[src/rtl/int_ctxt_stack_nested_pkg.sv]
// -----------------------------------------------------------------------------
// int_ctxt_pkg
// Shared definitions for the nested interrupt context stack:
//   - FSM state encoding (legacy-compatible localparam constants)
//   - packed context width and field offsets for packing/unpacking
// Packed context layout, MSB to LSB:
//   { ret_addr, ctxt_addr, tmp_bit_cnt, tmp_pass, tmp_mask, tmp_C_F }
// -----------------------------------------------------------------------------
package int_ctxt_pkg;

   localparam logic [1:0] ST_IDLE = 2'd0;
   localparam logic [1:0] ST_PUSH = 2'd1;
   localparam logic [1:0] ST_POP  = 2'd2;
   localparam logic [1:0] ST_RESP = 2'd3;

   localparam int PASS_W = 3;

   // CTXT_W = 2*ADDR_WIDTH_MEM + 2*DATA_WIDTH + 3 + DATA_DEPTH
   function automatic int ctxt_w(input int aw, input int dw, input int dd);
      return 2*aw + 2*dw + PASS_W + dd;
   endfunction

   function automatic int off_cf(input int aw, input int dw, input int dd);
      return 0;
   endfunction

   function automatic int off_mask(input int aw, input int dw, input int dd);
      return dd;
   endfunction

   function automatic int off_pass(input int aw, input int dw, input int dd);
      return dd + dw;
   endfunction

   function automatic int off_bit_cnt(input int aw, input int dw, input int dd);
      return dd + dw + PASS_W;
   endfunction

   function automatic int off_ctxt_addr(input int aw, input int dw, input int dd);
      return dd + 2*dw + PASS_W;
   endfunction

   function automatic int off_ret_addr(input int aw, input int dw, input int dd);
      return aw + dd + 2*dw + PASS_W;
   endfunction

endpackage

[src/rtl/int_ctxt_stack_nested_if.sv]
// -----------------------------------------------------------------------------
// int_ctxt_stack_nested_if
// Bus between AP_ctrl (master) and the context stack (slave).
//   master drives : int_set, ret_valid, ret_addr, ctxt_addr, tmp_bit_cnt,
//                   tmp_pass, tmp_mask, tmp_C_F, err_clr
//   slave drives  : ctxt_rdy, push_done, *_ret, stack_cnt, full, empty,
//                   ovf_err, udf_err, state_dbg
// Handshake: int_set / ret_valid are level requests whose rising edge means
// one operation. The master holds the push fields stable from the int_set
// rise until push_done pulses; push_done and ctxt_rdy are single-cycle
// completion pulses and *_ret are valid from the ctxt_rdy cycle onward.
// -----------------------------------------------------------------------------
interface int_ctxt_stack_nested_if #(
   parameter int DATA_WIDTH     = 16,
   parameter int DATA_DEPTH     = 128,
   parameter int ADDR_WIDTH_MEM = 16,
   parameter int STACK_DEPTH    = 8,
   parameter int CNT_WIDTH      = $clog2(STACK_DEPTH+1)
);
   logic                      int_set;
   logic                      ret_valid;
   logic [ADDR_WIDTH_MEM-1:0] ret_addr;
   logic [ADDR_WIDTH_MEM-1:0] ctxt_addr;
   logic [DATA_WIDTH-1:0]     tmp_bit_cnt;
   logic [2:0]                tmp_pass;
   logic [DATA_WIDTH-1:0]     tmp_mask;
   logic [DATA_DEPTH-1:0]     tmp_C_F;
   logic                      err_clr;

   logic                      ctxt_rdy;
   logic                      push_done;
   logic [ADDR_WIDTH_MEM-1:0] ret_addr_ret;
   logic [ADDR_WIDTH_MEM-1:0] ctxt_addr_ret;
   logic [DATA_WIDTH-1:0]     tmp_bit_cnt_ret;
   logic [DATA_WIDTH-1:0]     tmp_mask_ret;
   logic [2:0]                tmp_pass_ret;
   logic [DATA_DEPTH-1:0]     tmp_C_F_ret;
   logic [CNT_WIDTH-1:0]      stack_cnt;
   logic                      full;
   logic                      empty;
   logic                      ovf_err;
   logic                      udf_err;
   logic [1:0]                state_dbg;

   modport master (
      output int_set, ret_valid, ret_addr, ctxt_addr, tmp_bit_cnt,
             tmp_pass, tmp_mask, tmp_C_F, err_clr,
      input  ctxt_rdy, push_done, ret_addr_ret, ctxt_addr_ret,
             tmp_bit_cnt_ret, tmp_mask_ret, tmp_pass_ret, tmp_C_F_ret,
             stack_cnt, full, empty, ovf_err, udf_err, state_dbg
   );

   modport slave (
      input  int_set, ret_valid, ret_addr, ctxt_addr, tmp_bit_cnt,
             tmp_pass, tmp_mask, tmp_C_F, err_clr,
      output ctxt_rdy, push_done, ret_addr_ret, ctxt_addr_ret,
             tmp_bit_cnt_ret, tmp_mask_ret, tmp_pass_ret, tmp_C_F_ret,
             stack_cnt, full, empty, ovf_err, udf_err, state_dbg
   );
endinterface

[src/rtl/int_ctxt_stack_nested_mem.sv]
// -----------------------------------------------------------------------------
// ctxt_stack_mem
// DEPTH x WIDTH register array holding the packed contexts.
//   clk, rst        : clock; rst clears only the read-data register
//   wr_en/addr/data : synchronous write port
//   rd_en/addr      : synchronous read port
//   rd_data         : registered read data, holds until the next rd_en
// Array contents are deliberately not reset.
// -----------------------------------------------------------------------------
module ctxt_stack_mem #(
   parameter int DEPTH = 8,
   parameter int WIDTH = 8,
   parameter int IDX_W = 3
) (
   input  logic             clk,
   input  logic             rst,
   input  logic             wr_en,
   input  logic [IDX_W-1:0] wr_addr,
   input  logic [WIDTH-1:0] wr_data,
   input  logic             rd_en,
   input  logic [IDX_W-1:0] rd_addr,
   output logic [WIDTH-1:0] rd_data
);
   logic [WIDTH-1:0] mem [DEPTH];

   always_ff @(posedge clk) begin
      if (wr_en) begin
         mem[wr_addr] <= wr_data;
      end
   end

   always_ff @(posedge clk) begin
      if (rst) begin
         rd_data <= '0;
      end else if (rd_en) begin
         rd_data <= mem[rd_addr];
      end
   end
endmodule

[src/rtl/int_ctxt_stack_nested.sv]
// -----------------------------------------------------------------------------
// int_ctxt_stack_nested
// LIFO context stack for nested interrupts in the AP controller.
//   clk : system clock
//   rst : synchronous active-high reset
//   bus : int_ctxt_stack_nested_if.slave
//         requests  int_set (push), ret_valid (pop), err_clr
//         push data ret_addr, ctxt_addr, tmp_bit_cnt, tmp_pass, tmp_mask, tmp_C_F
//         results   ctxt_rdy, push_done, *_ret, stack_cnt, full, empty,
//                   ovf_err, udf_err, state_dbg
// Rising edges of int_set/ret_valid are latched into pend flags so requests
// arriving while busy are not lost. Push wins when both are ready in IDLE.
// -----------------------------------------------------------------------------
module int_ctxt_stack_nested
   import int_ctxt_pkg::*;
#(
   parameter int DATA_WIDTH     = 16,
   parameter int DATA_DEPTH     = 128,
   parameter int ADDR_WIDTH_MEM = 16,
   parameter int STACK_DEPTH    = 8,
   parameter int CNT_WIDTH      = $clog2(STACK_DEPTH+1)
) (
   input  logic                  clk,
   input  logic                  rst,
   int_ctxt_stack_nested_if.slave bus
);
   localparam int CTXT_W   = ctxt_w(ADDR_WIDTH_MEM, DATA_WIDTH, DATA_DEPTH);
   localparam int IDX_W    = (STACK_DEPTH > 1) ? $clog2(STACK_DEPTH) : 1;
   localparam int O_CF     = off_cf(ADDR_WIDTH_MEM, DATA_WIDTH, DATA_DEPTH);
   localparam int O_MASK   = off_mask(ADDR_WIDTH_MEM, DATA_WIDTH, DATA_DEPTH);
   localparam int O_PASS   = off_pass(ADDR_WIDTH_MEM, DATA_WIDTH, DATA_DEPTH);
   localparam int O_BITCNT = off_bit_cnt(ADDR_WIDTH_MEM, DATA_WIDTH, DATA_DEPTH);
   localparam int O_CTXT   = off_ctxt_addr(ADDR_WIDTH_MEM, DATA_WIDTH, DATA_DEPTH);
   localparam int O_RET    = off_ret_addr(ADDR_WIDTH_MEM, DATA_WIDTH, DATA_DEPTH);

   logic [1:0]           state, state_nxt;
   logic                 int_q, ret_q;
   logic                 push_pend, pop_pend;
   logic [CNT_WIDTH-1:0] stack_cnt;
   logic                 push_done_q;
   logic                 ovf_q, udf_q;

   logic                 push_edge, pop_edge;
   logic                 launch_push, launch_pop;
   logic                 full, empty;
   logic                 do_write, do_read;
   logic                 ovf_ev, udf_ev;
   logic [CTXT_W-1:0]    wr_data, rd_data;
   logic [IDX_W-1:0]     wr_addr, rd_addr;

   assign push_edge = bus.int_set & ~int_q;
   assign pop_edge  = bus.ret_valid & ~ret_q;

   assign full  = (stack_cnt == CNT_WIDTH'(STACK_DEPTH));
   assign empty = (stack_cnt == '0);

   assign launch_push = (state == ST_IDLE) && (push_pend || push_edge);
   assign launch_pop  = (state == ST_IDLE) && !launch_push && (pop_pend || pop_edge);

   // Memory strobes are gated by rst so a reset in the PUSH/POP cycle leaves
   // neither a partial write nor a changed read register behind.
   assign do_write = (state == ST_PUSH) && !full  && !rst;
   assign do_read  = (state == ST_POP)  && !empty && !rst;
   assign ovf_ev   = (state == ST_PUSH) && full;
   assign udf_ev   = (state == ST_POP)  && empty;

   assign wr_addr = IDX_W'(stack_cnt);
   assign rd_addr = IDX_W'(stack_cnt - CNT_WIDTH'(1));
   assign wr_data = {bus.ret_addr, bus.ctxt_addr, bus.tmp_bit_cnt,
                     bus.tmp_pass, bus.tmp_mask, bus.tmp_C_F};

   always_comb begin
      state_nxt = state;
      case (state)
         ST_IDLE: begin
            if (launch_push)     state_nxt = ST_PUSH;
            else if (launch_pop) state_nxt = ST_POP;
         end
         ST_PUSH: state_nxt = ST_IDLE;
         ST_POP:  state_nxt = empty ? ST_IDLE : ST_RESP;
         ST_RESP: state_nxt = ST_IDLE;
         default: state_nxt = ST_IDLE;
      endcase
   end

   always_ff @(posedge clk) begin
      if (rst) begin
         state       <= ST_IDLE;
         // Edge registers load the current level so a request held high
         // across reset is not mistaken for a fresh rising edge.
         int_q       <= bus.int_set;
         ret_q       <= bus.ret_valid;
         push_pend   <= 1'b0;
         pop_pend    <= 1'b0;
         stack_cnt   <= '0;
         push_done_q <= 1'b0;
         ovf_q       <= 1'b0;
         udf_q       <= 1'b0;
      end else begin
         state       <= state_nxt;
         int_q       <= bus.int_set;
         ret_q       <= bus.ret_valid;
         push_pend   <= launch_push ? 1'b0 : (push_pend | push_edge);
         pop_pend    <= launch_pop  ? 1'b0 : (pop_pend  | pop_edge);
         if (do_write)     stack_cnt <= stack_cnt + CNT_WIDTH'(1);
         else if (do_read) stack_cnt <= stack_cnt - CNT_WIDTH'(1);
         push_done_q <= (state == ST_PUSH);
         // An error event outranks a simultaneous clear.
         if (ovf_ev)           ovf_q <= 1'b1;
         else if (bus.err_clr) ovf_q <= 1'b0;
         if (udf_ev)           udf_q <= 1'b1;
         else if (bus.err_clr) udf_q <= 1'b0;
      end
   end

   ctxt_stack_mem #(
      .DEPTH (STACK_DEPTH),
      .WIDTH (CTXT_W),
      .IDX_W (IDX_W)
   ) u_mem (
      .clk     (clk),
      .rst     (rst),
      .wr_en   (do_write),
      .wr_addr (wr_addr),
      .wr_data (wr_data),
      .rd_en   (do_read),
      .rd_addr (rd_addr),
      .rd_data (rd_data)
   );

   assign bus.ctxt_rdy        = (state == ST_RESP);
   assign bus.push_done       = push_done_q;
   assign bus.ret_addr_ret    = rd_data[O_RET    +: ADDR_WIDTH_MEM];
   assign bus.ctxt_addr_ret   = rd_data[O_CTXT   +: ADDR_WIDTH_MEM];
   assign bus.tmp_bit_cnt_ret = rd_data[O_BITCNT +: DATA_WIDTH];
   assign bus.tmp_pass_ret    = rd_data[O_PASS   +: PASS_W];
   assign bus.tmp_mask_ret    = rd_data[O_MASK   +: DATA_WIDTH];
   assign bus.tmp_C_F_ret     = rd_data[O_CF     +: DATA_DEPTH];
   assign bus.stack_cnt       = stack_cnt;
   assign bus.full            = full;
   assign bus.empty           = empty;
   assign bus.ovf_err         = ovf_q;
   assign bus.udf_err         = udf_q;
   assign bus.state_dbg       = state;
endmodule
[src/flat_wrapper.sv]
// flat-port wrapper written by rule: the top's interface ports become plain ports
module int_ctxt_stack_nested_flat import int_ctxt_pkg::*;
#(
   parameter int DATA_WIDTH     = 16,
   parameter int DATA_DEPTH     = 128,
   parameter int ADDR_WIDTH_MEM = 16,
   parameter int STACK_DEPTH    = 8,
   parameter int CNT_WIDTH      = $clog2(STACK_DEPTH+1)
)
  (clk, rst, bus_int_set, bus_ret_valid, bus_ret_addr, bus_ctxt_addr, bus_tmp_bit_cnt, bus_tmp_pass, bus_tmp_mask, bus_tmp_C_F, bus_err_clr, bus_ctxt_rdy, bus_push_done, bus_ret_addr_ret, bus_ctxt_addr_ret, bus_tmp_bit_cnt_ret, bus_tmp_mask_ret, bus_tmp_pass_ret, bus_tmp_C_F_ret, bus_stack_cnt, bus_full, bus_empty, bus_ovf_err, bus_udf_err, bus_state_dbg);
  int_ctxt_stack_nested_if #(.DATA_WIDTH(DATA_WIDTH), .DATA_DEPTH(DATA_DEPTH), .ADDR_WIDTH_MEM(ADDR_WIDTH_MEM), .STACK_DEPTH(STACK_DEPTH), .CNT_WIDTH(CNT_WIDTH)) bus_i ();
  input  logic clk;
  input  logic rst;
  input wire logic [$bits(bus_i.int_set)-1:0] bus_int_set;
  input wire logic [$bits(bus_i.ret_valid)-1:0] bus_ret_valid;
  input wire logic [$bits(bus_i.ret_addr)-1:0] bus_ret_addr;
  input wire logic [$bits(bus_i.ctxt_addr)-1:0] bus_ctxt_addr;
  input wire logic [$bits(bus_i.tmp_bit_cnt)-1:0] bus_tmp_bit_cnt;
  input wire logic [$bits(bus_i.tmp_pass)-1:0] bus_tmp_pass;
  input wire logic [$bits(bus_i.tmp_mask)-1:0] bus_tmp_mask;
  input wire logic [$bits(bus_i.tmp_C_F)-1:0] bus_tmp_C_F;
  input wire logic [$bits(bus_i.err_clr)-1:0] bus_err_clr;
  output wire logic [$bits(bus_i.ctxt_rdy)-1:0] bus_ctxt_rdy;
  output wire logic [$bits(bus_i.push_done)-1:0] bus_push_done;
  output wire logic [$bits(bus_i.ret_addr_ret)-1:0] bus_ret_addr_ret;
  output wire logic [$bits(bus_i.ctxt_addr_ret)-1:0] bus_ctxt_addr_ret;
  output wire logic [$bits(bus_i.tmp_bit_cnt_ret)-1:0] bus_tmp_bit_cnt_ret;
  output wire logic [$bits(bus_i.tmp_mask_ret)-1:0] bus_tmp_mask_ret;
  output wire logic [$bits(bus_i.tmp_pass_ret)-1:0] bus_tmp_pass_ret;
  output wire logic [$bits(bus_i.tmp_C_F_ret)-1:0] bus_tmp_C_F_ret;
  output wire logic [$bits(bus_i.stack_cnt)-1:0] bus_stack_cnt;
  output wire logic [$bits(bus_i.full)-1:0] bus_full;
  output wire logic [$bits(bus_i.empty)-1:0] bus_empty;
  output wire logic [$bits(bus_i.ovf_err)-1:0] bus_ovf_err;
  output wire logic [$bits(bus_i.udf_err)-1:0] bus_udf_err;
  output wire logic [$bits(bus_i.state_dbg)-1:0] bus_state_dbg;
  assign bus_i.int_set = bus_int_set;
  assign bus_i.ret_valid = bus_ret_valid;
  assign bus_i.ret_addr = bus_ret_addr;
  assign bus_i.ctxt_addr = bus_ctxt_addr;
  assign bus_i.tmp_bit_cnt = bus_tmp_bit_cnt;
  assign bus_i.tmp_pass = bus_tmp_pass;
  assign bus_i.tmp_mask = bus_tmp_mask;
  assign bus_i.tmp_C_F = bus_tmp_C_F;
  assign bus_i.err_clr = bus_err_clr;
  assign bus_ctxt_rdy = bus_i.ctxt_rdy;
  assign bus_push_done = bus_i.push_done;
  assign bus_ret_addr_ret = bus_i.ret_addr_ret;
  assign bus_ctxt_addr_ret = bus_i.ctxt_addr_ret;
  assign bus_tmp_bit_cnt_ret = bus_i.tmp_bit_cnt_ret;
  assign bus_tmp_mask_ret = bus_i.tmp_mask_ret;
  assign bus_tmp_pass_ret = bus_i.tmp_pass_ret;
  assign bus_tmp_C_F_ret = bus_i.tmp_C_F_ret;
  assign bus_stack_cnt = bus_i.stack_cnt;
  assign bus_full = bus_i.full;
  assign bus_empty = bus_i.empty;
  assign bus_ovf_err = bus_i.ovf_err;
  assign bus_udf_err = bus_i.udf_err;
  assign bus_state_dbg = bus_i.state_dbg;
  int_ctxt_stack_nested #(.DATA_WIDTH(DATA_WIDTH), .DATA_DEPTH(DATA_DEPTH), .ADDR_WIDTH_MEM(ADDR_WIDTH_MEM), .STACK_DEPTH(STACK_DEPTH), .CNT_WIDTH(CNT_WIDTH)) u_core (.clk(clk), .rst(rst), .bus(bus_i));
endmodule
[config.mk]
export PLATFORM = asap7
export DESIGN_NAME = int_ctxt_stack_nested_flat
export DESIGN_NICKNAME = d
export VERILOG_FILES = /design/src/rtl/int_ctxt_stack_nested_pkg.sv /design/src/rtl/int_ctxt_stack_nested_if.sv /design/src/rtl/int_ctxt_stack_nested_mem.sv /design/src/rtl/int_ctxt_stack_nested.sv /design/src/flat_wrapper.sv
export SDC_FILE = /design/constraint.sdc
export NUM_CORES = 2
export LEC_CHECK = 0
export BUFFER_PORTS_ARGS = -buffer_cell BUFx4_ASAP7_75t_R
export CAP_MARGIN = 0
export CORE_MARGIN = 1.5
export CORE_UTILIZATION = 50
export CORNER = WC
export DETAILED_ROUTE_END_ITERATION = 8
export GPL_TIMING_DRIVEN = 0
export PLACE_DENSITY = 0.68
export SYNTH_ARGS = -nofsm -noshare
export SYNTH_HDL_FRONTEND = slang
export SYNTH_HIERARCHICAL = 1
export SYNTH_MINIMUM_KEEP_SIZE = 0
export SYNTH_SLANG_ARGS = --single-unit
[constraint.sdc]
# times in ps, capacitances in fF
create_clock -name clk -period 485 [get_ports clk]
set_clock_uncertainty 10 [all_clocks]
set_input_delay 48.5 -clock clk [delete_from_list [all_inputs] [get_ports clk]]
set_output_delay 48.5 -clock clk [all_outputs]
set_load 0.5 [all_outputs]
Word-level counts from Yosys, hierarchy flattened:

Memories as Yosys holds them, arrays and structs flattened. A register that Yosys moved wholly into a read port is not among the register bits.
Index checks and enable logic that the tools add are counted.

* flip-flop bits (word level): 13
* bits in writable memories: 1560
* input bits: 200
* output and inout port bits: 207
* memories kept: 1

Memories
* u_core.u_mem.mem: words 8, width 195, read ports 1, clocked after memory_dff 1, write ports 1, line int_ctxt_stack_nested_mem.sv:24 `logic [WIDTH-1:0] mem [DEPTH];`

* $add $sub $neg: 2
* equal/unequal tests: 5
* mux-type cells: 11
* bitwise gates (word level): 6
* reductions and logical operators: 23

Operators by type and width (count)
* $logic_and 1x1->1: 9
* $mux 4: 2
* $mux 2: 3
* $pmux 2 s3: 1
* $reduce_bool 2->1: 3
* $reduce_or 2->1: 3
* $mux 1: 5
* $add 4x1->4 const B: 1
* $eq 2x2->1 const B: 2
* $eq 4x4->1 const B: 1
* $logic_not 1->1: 4
* $logic_not 4->1: 1
* $sub 4x1->4 const B: 1
* $ne 3x1->1 const B: 1
* $and 1x1->1: 2
* $eq 2x1->1 const B: 1
* $logic_not 2->1: 1
* $logic_or 1x1->1: 2
* $not 1->1: 2
* $or 1x1->1: 2

Longest topological paths before layout:

* word-level depth: 10
* gate-level depth with buffers: 12

Cells and area by module:

The synthesis kept the hierarchy.

By module, submodules not included
* ctxt_stack_mem: instances 1, cells each 7901, area each 1087.026 µm²
* int_ctxt_stack_nested: instances 1, cells each 94, area each 11.474 µm²

Worst setup path before layout:

No wires, ideal clock.

* kind: flip-flop to flip-flop
* from: register u_core.stack_cnt[0] (netlist: u_core/bus.stack_cnt[0])
* to: memory u_core/u_mem/mem[0][100] in the netlist's numbering
* library setup time: 28.3 ps
* data arrival time: 505.3 ps
* required time: 446.7 ps
* setup slack: -58.6 ps
* cell stages (with the launch flop): 13
* buffers on the path: 5
* period minus slack after synthesis: 543.6 ps
* cells stage by stage: DFFHQNx1 BUFx6f AND2x4 AND3x1 BUFx3 NOR2x1 INVx1 OR4x1 BUFx3 BUFx6f BUFx6f NAND2x1 OA21x2

* longest elaborated chain between the ends: 6

Ends and longest elaborated chain
* from (decl): line int_ctxt_stack_nested.sv:39 `logic [CNT_WIDTH-1:0] stack_cnt;`
* from (signal assigned): line int_ctxt_stack_nested.sv:105 `if (do_write) stack_cnt <= stack_cnt + CNT_WIDTH'(1);`
* from (signal assigned): line int_ctxt_stack_nested.sv:106 `else if (do_read) stack_cnt <= stack_cnt - CNT_WIDTH'(1);`
* $eq 4x4->1: line int_ctxt_stack_nested.sv:54 `assign full = (stack_cnt == CNT_WIDTH'(STACK_DEPTH));`
* named net bus_full: line flat_wrapper.sv:32 `output wire logic [$bits(bus_i.full)-1:0] bus_full;`
* $logic_not 1->1: line int_ctxt_stack_nested.sv:62 `assign do_write = (state == ST_PUSH) && !full && !rst;`
* $logic_and 1x1->1 (2 in a row): line int_ctxt_stack_nested.sv:62
* named net u_core.do_write: line int_ctxt_stack_nested.sv:46 `logic do_write, do_read;`
* $mux 1: line int_ctxt_stack_nested_mem.sv:27 `if (wr_en) begin`
* $mux 1 (not written as such): line int_ctxt_stack_nested_mem.sv:28 `mem[wr_addr] <= wr_data;`
* to (decl): line int_ctxt_stack_nested_mem.sv:24

The timed path passes the listed nets, and every way through them passes these cells.

Final worst setup path:

* from: register u_core.stack_cnt[0] (netlist: u_core/bus.stack_cnt[0])
* to: memory u_core/u_mem/mem[0][142] in the netlist's numbering

* longest elaborated chain between the ends: 6

Ends and longest elaborated chain (line)
* $eq 4x4->1: int_ctxt_stack_nested.sv:54
* $logic_not 1->1: int_ctxt_stack_nested.sv:62
* $logic_and 1x1->1 (2 in a row): int_ctxt_stack_nested.sv:62
* named net u_core.do_write: int_ctxt_stack_nested.sv:46
* $mux 1: int_ctxt_stack_nested_mem.sv:27
* $mux 1 (not written as such): int_ctxt_stack_nested_mem.sv:28

The timed path passes the listed nets, and every way through them passes these cells.

==> implementation parameters <==
Parameter                              Value

Worst hold path
  Hold/Removal Path Class    primary input to flop
  Worst hold path startpoint    bus_tmp_C_F[67]

Floorplanning
  Core box area    2187 um^2
  Total number of placement rows    173
  Die outline height    49.87 um
  Num ports    407
  Width of the die    49.87 um
  Die ar.    2487 um^2
  Effective utilization at floorplan    0.5023

Setup path
  Type of the worst setup path    flop to flop
  Endpoint required time on the critical path    589 ps
  Arrival time at the worst endpoint    666 ps
  Beginning of the worst register-to-register path    u_core/bus.stack_cnt[0]
  Worst setup EP type    flop
  Sort of element at the start of the critical path    flop
  Worst-path maximum fanout    7
  Launch point of the critical path    u_core/bus.stack_cnt[0]

Timing
  Slack of the critical path    -76.85 ps
  Post-route fraction of the period consumed by the critical path    1.158
  Final number of hold-violating endpoints    0
  Count of final max-slew check failures    0
  Transition time at the pin with the least slew margin    190.8 ps
  Worst max-slew margin expressed relative to the limit    0.4037
  Count of final setup violators    1755
  Achievable Freq    1780 MHz
  Unrepaired setup endpoints after global routing    true
  Post-layout min period    561.9 ps
  Aggregate negative setup slack    -83475 ps

Logic synthesis
  Combined area of all synthesized cells    1099 um^2
  Fraction of the yosys area taken by sequential cells    0.4693
  Synthesized instance count    7995
  Net count after synthesis    8195
  Per-instance average area after synthesis    0.1374 um^2
  #FFs+latches synth    1768
  Number of unique standard cell types used by synthesis    33
  Number of synthesis warnings    34

Job
  # Max-Cap Violations    0

CTS
  Clock sink total    1768
  Number of levels in the clock H-tree    3
  Buffer levels on the longest clock path    3
  Root cell of the clock tree    BUFx16f_ASAP7_75t_R
  Clock tree from TritonCTS    done
  Inserted Clock Buffers    98
  Clock transition at path regs    23 ps
  Clock latency on the worst-skew pair    145 ps

Drt
  Via density    8.247
  Antenna Nets Post-Route    0
  Length of routed M3 wiring    15.68 mm
  Total M4 wirelength after detailed routing    3.522 mm
  Total wirelength of the detailed-routed design    31.86 mm
  Wire length on M2    11.96 mm
  Post-detailed-route wirelength per cell    3.255 um
  Starting DRC count in detailed routing    1629
  Count of vias placed by the detailed router    80720
  Count of unresolved DRC violations after routing    0
  Top routing layer in use    M6
  Number of optimization iterations in the first detailed-route pass    4

Place
  Gpl congestion    0.5945
  Dpl ws    -247.9 ps
  HPWL reported at the end of detailed placement    21.26 mm
  I/O Buffers    406

Layout
  Diodes inserted    0
  Fraction of final layout cells with drive strength greater than 1    0.4050
  Final net count    9474
  Commonest non-fill, non-tap cell in the layout    AO21x1_ASAP7_75t_R
  Fill cell total of the finished layout    10740
  Syn-to-layout area delta    20.58%
  Most used cells in the layout excluding fill and tap cells    AO21x1_ASAP7_75t_R (1958), DFFHQNx1_ASAP7_75t_R (1768), NOR2x1_ASAP7_75t_R (1053), BUFx2_ASAP7_75t_R (873), AND2x2_ASAP7_75t_R (781)

Pwr
  Power density of the placed cells    6838 nW/um^2
  Leakage    20970 nW
  Maximum vdd drop    4.630 mV

Global routing
  Vias in the first global route    70030
  Largest net degree at the start of global routing    24
  Global-route total usage across every layer    0.1441
  GRT overflow    0
  Wire length of the first global-routing pass    44.14 mm

Status
  Failing checks    negative setup slack
  Run status    finished, violations left
worst paths after layout:
path                                             endpoint  slack [ps]  cells past startpoint
worst min-delay path              u_core/u_mem/mem[7][67]          19                      4
worst max register to register   u_core/u_mem/mem[0][142]         -77                     11
worst min register to register  u_core/u_mem/rd_data[161]          78                      1
worst max-delay path             u_core/u_mem/mem[0][142]         -77                     11
state kept, by name, summed over array words and instances (netlist names):
| name | cells |
|---|---|
| u_core/bus.state_dbg | 2 |
| u_core/push_pend | 1 |
| u_core/ret_q | 1 |
| u_core/bus.stack_cnt | 4 |
| u_core/pop_pend | 1 |
| u_core/u_mem/rd_data | 195 |
| u_core/u_mem/mem | 1560 |
| u_core/bus.ovf_err | 1 |
| u_core/int_q | 1 |
| u_core/bus.push_done | 1 |
| u_core/bus.udf_err | 1 |
metrics by stage:
stage          hold WS (ps)  total power [mW]  utilization  std cells  area [um^2]
2_1_floorplan         22.48             5.439            -       7995         1099
3_5_place_dp          69.54             5.707       0.5273       8834         1153
4_1_cts             0.06267             8.991       0.5883       9691         1286
6_report              18.78             9.057       0.6057       9788         1325
3_3_place_gp          69.41             5.696       0.5273       8834         1153
5_1_grt               7.646             9.232       0.6057       9788         1325
area by class of cell:
class / count / area [um^2] / share of cell area
Multi-Input combinational cell: 5331 / 525.3 / 0.3966
Sequential cell: 1768 / 515.5 / 0.3892
Timing Repair Buffer: 1186 / 120.4 / 0.09090
Buffer: 672 / 84.68 / 0.06393
Clock buffer: 150 / 52.50 / 0.03964
Tap cell: 433 / 12.63 / 0.009533
Inverter: 217 / 9.696 / 0.007320
Clock inverter: 31 / 3.805 / 0.002873
per-layer routing:
| layer | up-vias | track usage |
|---|---|---|
| M7 | - | 0 |
| M6 | 0 | 0 |
| M5 | 2 | 0.02442 |
| M4 | 487 | 0.03460 |
| M3 | 5414 | 0.2968 |
| M2 | 45120 | 0.3444 |
| M1 | 29700 | - |
critical path, cell delays in order (launching register included):
cell                  delay [ps]
DFFHQNx1_ASAP7_75t_R          86
BUFx6f_ASAP7_75t_R            37
AND2x4_ASAP7_75t_R            30
AND3x4_ASAP7_75t_R            38
NOR2x2_ASAP7_75t_R            34
INVx2_ASAP7_75t_R             20
OR4x1_ASAP7_75t_R             68
BUFx6f_ASAP7_75t_R            46
BUFx16f_ASAP7_75t_R           42
BUFx12f_ASAP7_75t_R           42
NAND2x1_ASAP7_75t_R           16
OA21x2_ASAP7_75t_R            34
synth_stat cells (all sizes together):
master  count  area, um^2
AOI21       1      0.1166
NOR2     1174       102.7
OA211       4      0.4666
DFFHQN   1768       515.5
OA22        1      0.1458
OR4         7      0.7144
INV       217       9.608
BUF       679       57.62
NAND2     395       34.55
OR2         3      0.2624
AND2      783       68.61
AO32        2      0.2333
AOI221    195       39.80
AO21     1958       171.3
OA222     195       34.12
XNOR2       3      0.4957
XOR2        1      0.1604
OAI21       2      0.2333
OR3         4      0.3499
AND5        1      0.1166
AND4        8      0.8456
OA21      586       59.81
AND3        8      0.6998
cells by family after synthesis:
logic type                share of synthesized area
AOI/OAI and AO/OA                            0.2788
xor gates and xnor gates                  0.0005973
buffers and inverters                       0.06120
DFF                                          0.4693
and+or+nand+nor                              0.1901
power breakdown:
part / switching, mW / internal (mW)
sequential: 0.259 / 4.04
clock: 1.23 / 1.93
combinational: 0.612 / 0.964
what timing repair did:
| item | in CTS | in global routing |
|---|---|---|
| setup endpoints to repair | 1757 | 1756 |
| pin swaps | 153 | 15 |
| hold buffers | 565 | 0 |
| setup buffers | 68 | 47 |
| gates resized for setup | 657 | 537 |
| cloned | 46 | 54 |
| hold endpoints to repair | 1571 | 0 |
(Power assumes the default switching activity.)
